### src/rtl/tcp_test_gen_if.sv
// rtl/tcp_test_gen_if.sv - byte write port toward the SiTCP TCP TX FIFO
interface tcp_test_gen_if;
   logic       tx_wr;
   logic [7:0] tx_data;
   logic       tx_full;

   modport master (output tx_wr, output tx_data, input tx_full);
   modport slave  (input tx_wr, input tx_data, output tx_full);
endinterface

### src/rtl/tcp_test_gen.sv
// rtl/tcp_test_gen.sv - SiTCP TX test-data generator: counter/pattern bytes with rate, blocks and error injection
module tcp_test_gen #(
   parameter logic [7:0] ERR_MASK = 8'h01,
   parameter int         GAP_W    = 8
) (
   input  logic             i_clk,
   input  logic             i_rst_n,
   input  logic             i_data_gen,
   input  logic [63:0]      i_num_of_data,
   input  logic [GAP_W-1:0] i_tx_rate,
   input  logic [2:0]       i_word_len,
   input  logic             i_select_seq,
   input  logic [31:0]      i_seq_pattern,
   input  logic [23:0]      i_blk_size,
   input  logic             i_ins_error_trigger,
   tcp_test_gen_if.master   tx,
   output logic             o_busy,
   output logic             o_done
);
   typedef enum logic [1:0] {IDLE, RUN, GAP, DONE} state_t;

   state_t           state;
   logic             data_gen_q;
   logic             trig_q;
   logic             err_armed;
   logic [63:0]      num_q;
   logic [GAP_W-1:0] rate_q;
   logic [GAP_W-1:0] gap_cnt;
   logic [2:0]       wl_q;
   logic             sel_q;
   logic [31:0]      pat_q;
   logic [23:0]      blk_q;
   logic [63:0]      byte_cnt;
   logic [63:0]      word_cnt;
   logic [2:0]       byte_idx;
   logic [1:0]       pat_idx;
   logic [23:0]      blk_cnt;
   logic             tx_wr_q;
   logic [7:0]       tx_data_q;

   logic             issue;
   logic             last_byte;
   logic             blk_end;
   logic             word_end;
   logic             trig_rise;
   logic [63:0]      word_shifted;
   logic [31:0]      pat_shifted;
   logic [7:0]       cur_byte;

   assign trig_rise    = i_ins_error_trigger & ~trig_q;
   assign issue        = (state == RUN) & i_data_gen & ~tx.tx_full;
   assign last_byte    = (num_q != 64'd0) && (byte_cnt + 64'd1 == num_q);
   assign blk_end      = (blk_q != 24'd0) && (blk_cnt + 24'd1 == blk_q);
   assign word_end     = (byte_idx == wl_q);
   // Big-endian within the word: byte 0 of a word is its most significant used byte
   assign word_shifted = word_cnt >> {(wl_q - byte_idx), 3'b000};
   assign pat_shifted  = pat_q >> {~pat_idx, 3'b000};
   assign cur_byte     = sel_q ? pat_shifted[7:0] : word_shifted[7:0];

   assign tx.tx_wr   = tx_wr_q;
   assign tx.tx_data = tx_data_q;

   always_ff @(posedge i_clk or negedge i_rst_n) begin
      if (!i_rst_n) begin
         state      <= IDLE;
         data_gen_q <= 1'b0;
         trig_q     <= 1'b0;
         err_armed  <= 1'b0;
         num_q      <= '0;
         rate_q     <= '0;
         gap_cnt    <= '0;
         wl_q       <= '0;
         sel_q      <= 1'b0;
         pat_q      <= '0;
         blk_q      <= '0;
         byte_cnt   <= '0;
         word_cnt   <= '0;
         byte_idx   <= '0;
         pat_idx    <= '0;
         blk_cnt    <= '0;
         tx_wr_q    <= 1'b0;
         tx_data_q  <= 8'h00;
         o_busy     <= 1'b0;
         o_done     <= 1'b0;
      end else begin
         data_gen_q <= i_data_gen;
         trig_q     <= i_ins_error_trigger;
         tx_wr_q    <= 1'b0;
         o_done     <= 1'b0;
         // A new edge wins over consumption so a coincident request is not lost
         if (trig_rise)
            err_armed <= 1'b1;
         else if (issue)
            err_armed <= 1'b0;

         case (state)
            IDLE: begin
               if (i_data_gen && !data_gen_q) begin
                  num_q    <= i_num_of_data;
                  rate_q   <= i_tx_rate;
                  wl_q     <= i_word_len;
                  sel_q    <= i_select_seq;
                  pat_q    <= i_seq_pattern;
                  blk_q    <= i_blk_size;
                  byte_cnt <= '0;
                  word_cnt <= '0;
                  byte_idx <= '0;
                  pat_idx  <= '0;
                  blk_cnt  <= '0;
                  state    <= RUN;
                  o_busy   <= 1'b1;
               end
            end
            RUN: begin
               if (!i_data_gen) begin
                  state  <= IDLE;
                  o_busy <= 1'b0;
               end else if (issue) begin
                  tx_wr_q   <= 1'b1;
                  tx_data_q <= cur_byte ^ (err_armed ? ERR_MASK : 8'h00);
                  byte_cnt  <= byte_cnt + 64'd1;
                  if (blk_end) begin
                     word_cnt <= '0;
                     byte_idx <= '0;
                     pat_idx  <= '0;
                     blk_cnt  <= '0;
                  end else begin
                     blk_cnt <= blk_cnt + 24'd1;
                     pat_idx <= pat_idx + 2'd1;
                     if (word_end) begin
                        byte_idx <= '0;
                        word_cnt <= word_cnt + 64'd1;
                     end else begin
                        byte_idx <= byte_idx + 3'd1;
                     end
                  end
                  if (last_byte) begin
                     state  <= DONE;
                     o_done <= 1'b1;
                     o_busy <= 1'b0;
                  end else if (rate_q != '0) begin
                     state   <= GAP;
                     gap_cnt <= rate_q;
                  end
               end
            end
            GAP: begin
               if (!i_data_gen) begin
                  state  <= IDLE;
                  o_busy <= 1'b0;
               end else if (gap_cnt == GAP_W'(1)) begin
                  state <= RUN;
               end else begin
                  gap_cnt <= gap_cnt - GAP_W'(1);
               end
            end
            DONE: begin
               if (!i_data_gen)
                  state <= IDLE;
            end
            default: state <= IDLE;
         endcase
      end
   end
endmodule

### src/flat_wrapper.sv
// flat-port wrapper written by rule: the top's interface ports become plain ports
module tcp_test_gen_flat 
#(
   parameter logic [7:0] ERR_MASK = 8'h01,
   parameter int         GAP_W    = 8
)
  (i_clk, i_rst_n, i_data_gen, i_num_of_data, i_tx_rate, i_word_len, i_select_seq, i_seq_pattern, i_blk_size, i_ins_error_trigger, o_busy, o_done, tx_tx_wr, tx_tx_data, tx_tx_full);
  tcp_test_gen_if tx_i ();
  input  logic i_clk;
  input  logic i_rst_n;
  input  logic i_data_gen;
  input  logic [63:0] i_num_of_data;
  input  logic [GAP_W-1:0] i_tx_rate;
  input  logic [2:0] i_word_len;
  input  logic i_select_seq;
  input  logic [31:0] i_seq_pattern;
  input  logic [23:0] i_blk_size;
  input  logic i_ins_error_trigger;
  output logic o_busy;
  output logic o_done;
  output wire logic [$bits(tx_i.tx_wr)-1:0] tx_tx_wr;
  output wire logic [$bits(tx_i.tx_data)-1:0] tx_tx_data;
  input wire logic [$bits(tx_i.tx_full)-1:0] tx_tx_full;
  assign tx_tx_wr = tx_i.tx_wr;
  assign tx_tx_data = tx_i.tx_data;
  assign tx_i.tx_full = tx_tx_full;
  tcp_test_gen #(.ERR_MASK(ERR_MASK), .GAP_W(GAP_W)) u_core (.i_clk(i_clk), .i_rst_n(i_rst_n), .i_data_gen(i_data_gen), .i_num_of_data(i_num_of_data), .i_tx_rate(i_tx_rate), .i_word_len(i_word_len), .i_select_seq(i_select_seq), .i_seq_pattern(i_seq_pattern), .i_blk_size(i_blk_size), .i_ins_error_trigger(i_ins_error_trigger), .tx(tx_i), .o_busy(o_busy), .o_done(o_done));
endmodule
### config.mk
export PLATFORM = ihp-sg13g2
export DESIGN_NAME = tcp_test_gen_flat
export DESIGN_NICKNAME = d
export VERILOG_FILES = /design/src/rtl/tcp_test_gen_if.sv /design/src/rtl/tcp_test_gen.sv /design/src/flat_wrapper.sv
export SDC_FILE = /design/constraint.sdc
export NUM_CORES = 1
export LEC_CHECK = 0
export ABC_AREA = 1
export ABC_CLOCK_PERIOD_IN_PS = 5700
export BUFFER_PORTS_ARGS = -buffer_cell sg13g2_buf_2
export CORE_ASPECT_RATIO = 0.8
export CORE_UTILIZATION = 55
export DETAILED_ROUTE_END_ITERATION = 12
export PLACE_DENSITY = 0.78
export RECOVER_POWER = 50
export SLEW_MARGIN = 10
export SYNTH_ARGS = -nofsm -noshare
export SYNTH_HDL_FRONTEND = slang
export SYNTH_SLANG_ARGS = --single-unit
export TNS_END_PERCENT = 1
### constraint.sdc
create_clock -name i_clk -period 5.7 [get_ports i_clk]
set_input_delay 1.425 -clock i_clk [delete_from_list [all_inputs] [get_ports i_clk]]
set_output_delay 1.425 -clock i_clk [all_outputs]
set_load 0.005 [all_outputs]
; Yosys cells after proc, flatten, opt, wreduce, memory -nomap -nowiden
; Index checks and enable logic that the tools add are counted.
[totals]
regBits = 313
memories = 0
ramBits = 0
romBits = 0
latch_bits = 0
[op_classes]
div = 0
bitwise_logic = 7
n_reduce_logical = 19
n_mul = 0
addsub = 7
magnitude_cmp = 0
eq_ne = 21
shift = 2
muxes = 58
[ops]
columns = cell, n
row1 = $mux W64, 7
row2 = $pmux W64 S2, 2
row3 = $add A64 B1 Y64 const B, 2
row4 = $mux W24, 4
row5 = $eq A64 B64 Y1, 1
row6 = $reduce_bool A64 Y1, 1
row7 = $shr A64 B6 Y8, 1
row8 = $mux W8, 7
row9 = $pmux W24 S2, 1
row10 = $shr A32 B5 Y8, 1
row11 = $add A24 B1 Y24 const B, 1
row12 = $eq A24 B24 Y1, 1
row13 = $mux W2, 12
row14 = $reduce_bool A24 Y1, 1
row15 = $pmux W8 S2, 1
row16 = $mux W1, 15
row17 = $mux W3, 5
row18 = $reduce_and A5 Y1, 3
row19 = $ne A2 B2 Y1 const B, 7
row20 = $ne A3 B2 Y1 const B, 3
row21 = $eq A8 B1 Y1 const B, 1
row22 = $pmux W2 S4, 1
row23 = $reduce_bool A8 Y1, 1
row24 = $sub A8 B1 Y8 const B, 1
row25 = other kinds (25), 34

; Depth between registers and ports, before layout
; Gate-level depths: netlist of the first run.
[logic_depth]
depth_word = 7
ltp_mapped = 56

; Worst setup path after synthesis of the first run
; No wires, ideal clock.
[synth_path]
kind = reg2reg
from = register u_core.byte_cnt[0]
to = register u_core.gap_cnt[5]
t_required_ns = 5.573
arrival_time_ns = 4.620
synth_period_minus_slack_ns = 4.747
path_buffers = 8
stages_incl_launch_ff = 43
path_slack_ns = 0.953
path_cell_list = dfrbpq_1 > buf_8 > nand3_1 > nor3_2 > nand4_1 > buf_2 > nor3_2 > nand4_1 > nor3_2 > nand4_1 > buf_2 > nor3_2 > nand4_1 > nor3_2 > nand4_1 > nor3_2 > nand4_1 > nor3_2 > [7 not listed] > nor3_2 > nand4_1 > buf_4 > nor3_2 > nand3_1 > nand2_2 > nand2_1 > nand2_2 > nand2_1 > nor2b_1 > nand2_2 > nor2_2 > nand3_1 > nand2_2 > buf_8 > buf_16 > nand2_2 > o21ai_1
[synth_between]
elab_chain_len = 5
[synth_rtl]
columns = item, line
row1 = from (decl), tcp_test_gen.sv:33  ; logic [63:0] byte_cnt;
row2 = from (signal assigned), tcp_test_gen.sv:121  ; byte_cnt <= byte_cnt + 64'd1;
row3 = $add A64 B1 Y64, tcp_test_gen.sv:52  ; assign last_byte = (num_q != 64'd0) && (byte_cnt + 64'd1 == num_q);
row4 = $eq A64 B64 Y1, tcp_test_gen.sv:52
row5 = $logic_and A1 B1 Y1, tcp_test_gen.sv:52
row6 = $ne A2 B2 Y1 (no line), --
row7 = $reduce_and A7 Y1 (no line), --
row8 = to (signal assigned), tcp_test_gen.sv:143  ; gap_cnt <= rate_q;
row9 = to (signal assigned), tcp_test_gen.sv:154  ; gap_cnt <= gap_cnt - GAP_W'(1);
row10 = to (decl), tcp_test_gen.sv:28  ; logic [GAP_W-1:0] gap_cnt;
; No other way between the ends.
; A chain may end at the register's enable or synchronous reset.

; Worst setup path in the final report of the first run
[layout_path]
from = register u_core.byte_cnt[0]
to = register u_core.gap_cnt[0]
; Same word-level chain as after synthesis.

==> run_results.csv, run 1 <==
group,metric,value,unit
global_route,grt_max_degree,9,
drt,post_drt_wl_per_cell,26.6,microns
critical_path,cp_data_arrival_time,5700,ps
placement,port_buffers,147,
critical_path,critPathLaunchType,"flip-flop",
layout,syn2layout_area_growth,12.8,%
worst_hold_path,hp-start,"u_core.byte_cnt[48]",
sta,fanout_violations,0,
critical_path,r2r_slack,180,ps
power_and_ir_drop,ir_worst_vdd,3.57,mV
power_and_ir_drop,cellPowerDensity,223,mW/mm^2
sta,tns,0,ps
floorplan,taps,0,
drt,via_per_inst,6.38,
logic_synthesis,netlist_area,0.0314,sq mm
cts,cts_tree,"done",
placement,gp_congestion,0.507,
floorplan,start_util,0.556,
logic_synthesis,yosysTopAreaCell,"dfrbpq_1",
layout,fin_nets,2518,
logic_synthesis,netlist_instances,2098,
cts,clkSinkCount,313,
critical_path,timing_worst_setup_path_type,"flip-flop to flip-flop",
critical_path,max_stage_delay,250,ps
worst_hold_path,hold_path_depth,2,
cts,cts_buffers,49,
critical_path,crit_path_max_fanout,6,
drt,first_iter_violations,976,
floorplan,die_w,302,microns
cts,cts_max_path_buffers,3,
global_route,grt_pass1_wl,98000,microns
critical_path,r2r_cells,41,
run_status,status,"finished, final reports clean",
global_route,grt_use_total,0.106,
logic_synthesis,synth_seq_cells,313,
sta,finalSetupViolations,0,
logic_synthesis,yosysWarningCount,1,
logic_synthesis,synth_top_area_share,0.488,
sta,holdWs,297,ps
sta,min_period,5520,ps
layout,drive_gt1_frac,0.105,
sta,fmaxAchievable,0.181,GHz
sta,fin_crit_sh,0.968,
worst_hold_path,hp-class,"flip-flop to flip-flop",
layout,fin_util,0.627,
cts,cts-root-buf,"buf_8",
drt,wl,63400,microns
drt,vias,15200,
logic_synthesis,ys_seq_area_frac,0.488,
floorplan,io_pins,148,
logic_synthesis,yosysUniqueCellTypes,34,
sta,fin_ws,180,ps
critical_path,r2r_start,"u_core.byte_cnt[0]",
job,drv_cap,0,
critical_path,slowest_stage,"nand4_1",
drt,drc,0,
cts,htree_levels,3,
critical_path,r2r_end,"u_core.gap_cnt[0]",
global_route,grt_pass1_vias,15200,
cts,clk_latency,310,ps
sta,hold_violations,0,
floorplan,core_area,0.0565,sq mm
global_route,antenna_found_initial,0,
sta,tightest_slew,389,ps
global_route,overflow,0,
worst_hold_path,min_to,"u_core.byte_cnt[48]",
sta,relSlewSlack,0.845,
critical_path,cp.required,5880,ps
placement,post-dp-hpwl,49100,microns
drt,ant_nets,0,
layout,diodes,0,
cts,clk_pin_slew,30,ps
sta,drv_slew,0,
logic_synthesis,syn_nets,2235,
floorplan,die_y,249,microns
critical_path,critPathCaptureType,"flip-flop",
floorplan,dieArea,0.0752,sq mm
sta,fin_skew,11.8,ps
placement,dpl_worst_slack,41.3,ps
logic_synthesis,synth_area_per_cell,15.0,sq um
floorplan,fp-row-count,56,
power_and_ir_drop,total_leakage_power,1.51,uW
critical_path,cp_common_cell,"nor3_2",
drt,dr.pass1.iters,5,
logic_synthesis,yosys-top-cells-area,"dfrbpq_1 49%, nand2_1 5.6%, o21ai_1 5.5%",
cts,postCtsHoldBufs,0,
layout by cell type (no fill, tap or decap), types with 2 or more instances in the layout:
cell / n
dfrbpq_1: 311
inv_1: 253
nand2_1: 237
buf_1: 223
nor2_1: 215
o21ai_1: 190
buf_2: 142
a21oi_1: 134
nand3_1: 128
mux2_1: 82
xnor2_1: 81
nor3_1: 57
nor4_1: 45
nand4_1: 42
nand2b_1: 42
buf_16: 41
xor2_1: 26
nor3_2: 21
nand3b_1: 20
nand2_2: 16
nor2b_1: 12
nor2_2: 11
buf_8: 10
and2_1: 9
a221oi_1: 6
or2_1: 6
a22oi_1: 4
and3_1: 4
a21o_1: 2
inv_2: 2
buf_4: 2
dfrbpq_2: 2
state kept, by name (all words and copies together) (netlist names), 2 cells and up:
signal and cells:
u_core.pat_idx 2, u_core.rate_q 8, u_core.num_q 64, u_core.blk_q 24
u_core.gap_cnt 8, u_core.byte_idx 3, u_core.word_cnt 64, u_core.state 2
u_core.wl_q 3, u_core.tx.tx_data 8, u_core.byte_cnt 64, u_core.pat_q 32
u_core.blk_cnt 24
through the flow:
stage                     cell area (sq um)  power [uW]  instances
after floorplan                       31400        5480       2098
after global placement                32800        6020       2265
after detailed placement              32800        6090       2265
after CTS                             34900        7890       2316
after global routing                  35400        8270       2381
final                                 35400        7910       2381
synthesized netlist by cell type:
cell and instances:
xor2_1 26, buf_8 2, nand3_1 128, nor2b_1 13, nor4_1 46, mux2_1 82, or4_1 1, buf_4 3
or2_1 6, nor3_1 62, a22oi_1 4, nand2b_2 1, o21ai_1 190, a21oi_1 134, buf_16 1, nand2_2 12
nor2_2 5, nor2_1 221, and3_1 4, inv_4 1, nand4_1 42, nor3_2 16, and2_1 9, nand2_1 241
dfrbpq_1 313, xnor2_1 81, a221oi_1 6, a21o_1 2, inv_1 252, buf_2 7, nand3b_1 20, inv_2 2
buf_1 123, nand2b_1 42
how the worst max path moves through the flow:
stage                            start           endpoint
global route        u_core.byte_cnt[0]  u_core.gap_cnt[3]
CTS                 u_core.byte_cnt[0]  u_core.gap_cnt[7]
finish              u_core.byte_cnt[0]  u_core.gap_cnt[0]
floorplan           u_core.byte_cnt[0]  u_core.gap_cnt[5]
detailed placement  u_core.byte_cnt[0]  u_core.gap_cnt[2]
global placement    u_core.byte_cnt[0]  u_core.gap_cnt[4]
repair_timing:
item,in CTS,in global routing
setup buffers,0,65
resized for setup,0,19
setup endpoints to repair,0,46
metal layers:
| layer | share of wire | vias to the layer above | wire (microns) | global-route usage |
|---|---|---|---|---|
| Metal1 | - | 7716 | - | - |
| Metal3 | 0.45 | 505 | 28600 | 0.178 |
| Metal2 | 0.50 | 6948 | 31800 | 0.251 |
| Metal5 | 0.0013 | - | 85 | 0 |
| Metal4 | 0.047 | 15 | 2960 | 0.00265 |
worst max-delay path: cells and delay by family (launching register included):
kind / cells / cell delay, ps
AO/OA/AOI/OAI: 1 / 40
buffers and inverters: 7 / 820
flip-flops: 1 / 220
AND/OR/NAND/NOR: 33 / 4320
cells by family (layout without fill, tap and decap cells):
kind of cell	count (synthesis)	after routing	share of synthesized area
buf+inv	391	674	0.0793
mux	82	82	0.0474
simple gates	869	869	0.237
xor+xnor	107	107	0.0494
flops	313	313	0.488
compound gates	336	336	0.0985
area by class of cell:
type / instances / area (sq um)
clock inverter: 1 / 5.44
clock buffer: 50 / 2070
inverter: 255 / 1400
multi-input combinational: 1394 / 13700
sequential: 313 / 15300
fill: 2887 / 21000
timing repair buffer: 368 / 2960
report_power, final:
group          switching, uW  internal [uW]
clock network            636           1160
logic                   1180            765
registers                342           3830
total                   2160           5750
(Power assumes the default switching activity.)
==> run 2: changes to the inputs <==
- ABC_CLOCK_PERIOD_IN_PS: 5700 -> 5300
- clock period: 5.7 -> 5.3 ns (I/O delays scaled with it)
==> run 2 against run 1 <==
  * Sequential power increased by 7.7%
  * Critical path type unchanged
  * Non-clock buffer count increased by 10
  * Largest power group unchanged
  * Clock power increased by 7%
  * Die area unchanged
  * Sequential share of layout area decreased by 0.24 points
  * Design area increased by 0.56%
  * Maximum frequency increased by 5.8%
==> run_results.csv, run 2 (synthesis results as in run 1) <==
group,metric,value,unit
sta,fanout_violations,0,
run_status,status,"finished, final reports clean",
layout,mostFrequentLayoutCells,"310 x dfrbpq_1, 252 x inv_1, 235 x buf_1, 226 x nand2_1, 209 x nor2_1",
job,drv_cap,0,
layout,top_regs,"u_core.byte_cnt x64, u_core.num_q x64, u_core.word_cnt x64",
sta,finalSetupViolations,0,
floorplan,die_w,302,microns
sta,min_period,5220,ps
drt,first_iter_violations,1015,
global_route,antenna_found_initial,0,
layout,n_fill_cell,2812,
critical_path,critPathLaunchType,"flip-flop",
floorplan,fp-row-count,56,
global_route,grt_max_degree,9,
layout,fin_nets,2528,
global_route,grt_pass1_vias,15000,
worst_hold_path,hp-class,"flip-flop to flip-flop",
sta,tightest_slew,384,ps
layout,mostFrequentLayoutCell,"dfrbpq_1",
sta,fin_skew,13.4,ps
power_and_ir_drop,p_total,8510,uW
critical_path,cp_data_arrival_time,5390,ps
cts,clk_latency,320,ps
placement,post-dp-hpwl,49100,microns
critical_path,crit_buf_inv,3,
drt,wl,63600,microns
critical_path,path_delay_family,"simple AND/OR/NAND/NOR gates",
sta,relSlewSlack,0.847,
cts,clk_pin_slew,30,ps
floorplan,io_pins,148,
power_and_ir_drop,total_leakage_power,1.52,uW
layout,diodes,0,
sta,fmaxAchievable,0.192,GHz
drt,via_per_inst,6.36,
layout,drive_gt1_frac,0.116,
global_route,overflow,0,
cts,cts-root-buf,"buf_8",
cts,cts_tree,"done",
floorplan,die_y,249,microns
drt,dr.pass1.iters,7,
critical_path,crit_path_max_fanout,6,
layout,fin_util,0.631,
floorplan,taps,0,
critical_path,cp.required,5470,ps
sta,tns,0,ps
sta,fin_ws,82.3,ps
drt,vias,15200,
cts,clkSinkCount,313,
critical_path,max_stage_delay,240,ps
sta,fin_crit_sh,0.984,
critical_path,timing_worst_setup_path_type,"flip-flop to flip-flop",
cts,htree_levels,3,
cts,cts_buffers,49,
placement,port_buffers,147,
sta,rsz0062_at_grt,"true",
floorplan,dieArea,0.0752,sq mm
floorplan,start_util,0.556,
layout,syn2layout_area_growth,13.5,%
critical_path,slowest_stage,"nand4_1",
floorplan,core_area,0.0565,sq mm
drt,drc,0,
global_route,grt_pass1_wl,97100,microns
cts,cts_max_path_buffers,3,
placement,gp_congestion,0.526,
drt,ant_nets,0,
critical_path,critPathCaptureType,"flip-flop",
global_route,grt_use_total,0.106,
sta,drv_slew,0,
power_and_ir_drop,cellPowerDensity,239,mW/mm^2
placement,dpl_worst_slack,-179,ps
drt,post_drt_wl_per_cell,26.6,microns
sta,hold_violations,0,
power_and_ir_drop,ir_worst_vdd,4.93,mV
## run 2: cell types whose count changed in the layout (fill, tap and decap cells not counted), sizes merged
cell,previous run,this run
buf,418,428
## run 2: where the power goes
part	internal [uW]	switching (uW)	total, uW
logic	828	1270	2100
registers	4120	370	4490
clock network	1250	681	1930
total	6190	2320	8510
## run 2: tightest hold or removal path: cells and delay by family (launching register included)
kind | cells | cell delay [ps]
simple gates | 1 | 40
compound gates | 1 | 40
flops | 1 | 180
## run 2: metrics by stage
step / hold slack, ps / instances / area [sq um]
6_report: 292 / 2391 / 35600
5_1_grt: 310 / 2391 / 35600
4_1_cts: 294 / 2327 / 35000
3_5_place_dp: 286 / 2266 / 32800
3_3_place_gp: 281 / 2266 / 32800
2_1_floorplan: 268 / 2098 / 31400
## run 2: path summary, 6_finish.rpt
path	startpoint	endpoint	slack (ps)	cells after the start
max in group asynchronous	i_rst_n	u_core.pat_q[30]	2760	5
worst min register to register	u_core.byte_cnt[23]	u_core.byte_cnt[23]	290	2
min in group asynchronous	i_rst_n	u_core.num_q[59]	1450	1
worst min-delay path	u_core.byte_cnt[23]	u_core.byte_cnt[23]	290	2
worst max register to register	u_core.byte_cnt[0]	u_core.gap_cnt[0]	80	37
worst max-delay path	u_core.byte_cnt[0]	u_core.gap_cnt[0]	80	37
## run 2: cell type report
type,instances,area (sq um),area share
Clock inverter,1,5.44,0.000153
Sequential cell,313,15300,0.430
Multi-Input combinational cell,1394,13800,0.387
Clock buffer,50,2070,0.0581
Timing Repair Buffer,378,3020,0.0847
Inverter,255,1400,0.0392
## run 2: per-layer routing
metal | GRT usage | vias up | routed length [microns] | share of wire
Metal5 | 0 | - | 12 | 0.00019
Metal4 | 0.00316 | 4 | 2850 | 0.045
Metal3 | 0.178 | 472 | 28500 | 0.45
Metal1 | - | 7733 | - | -
Metal2 | 0.250 | 7004 | 32300 | 0.51
## run 2: timing repair
action,4_1_cts,5_1_grt
pin swaps,7,42
resized for setup,2,51
hold endpoints to repair,0,0
setup endpoints to repair,20,67
setup buffers,10,64
hold buffers,0,0
cloned,0,0
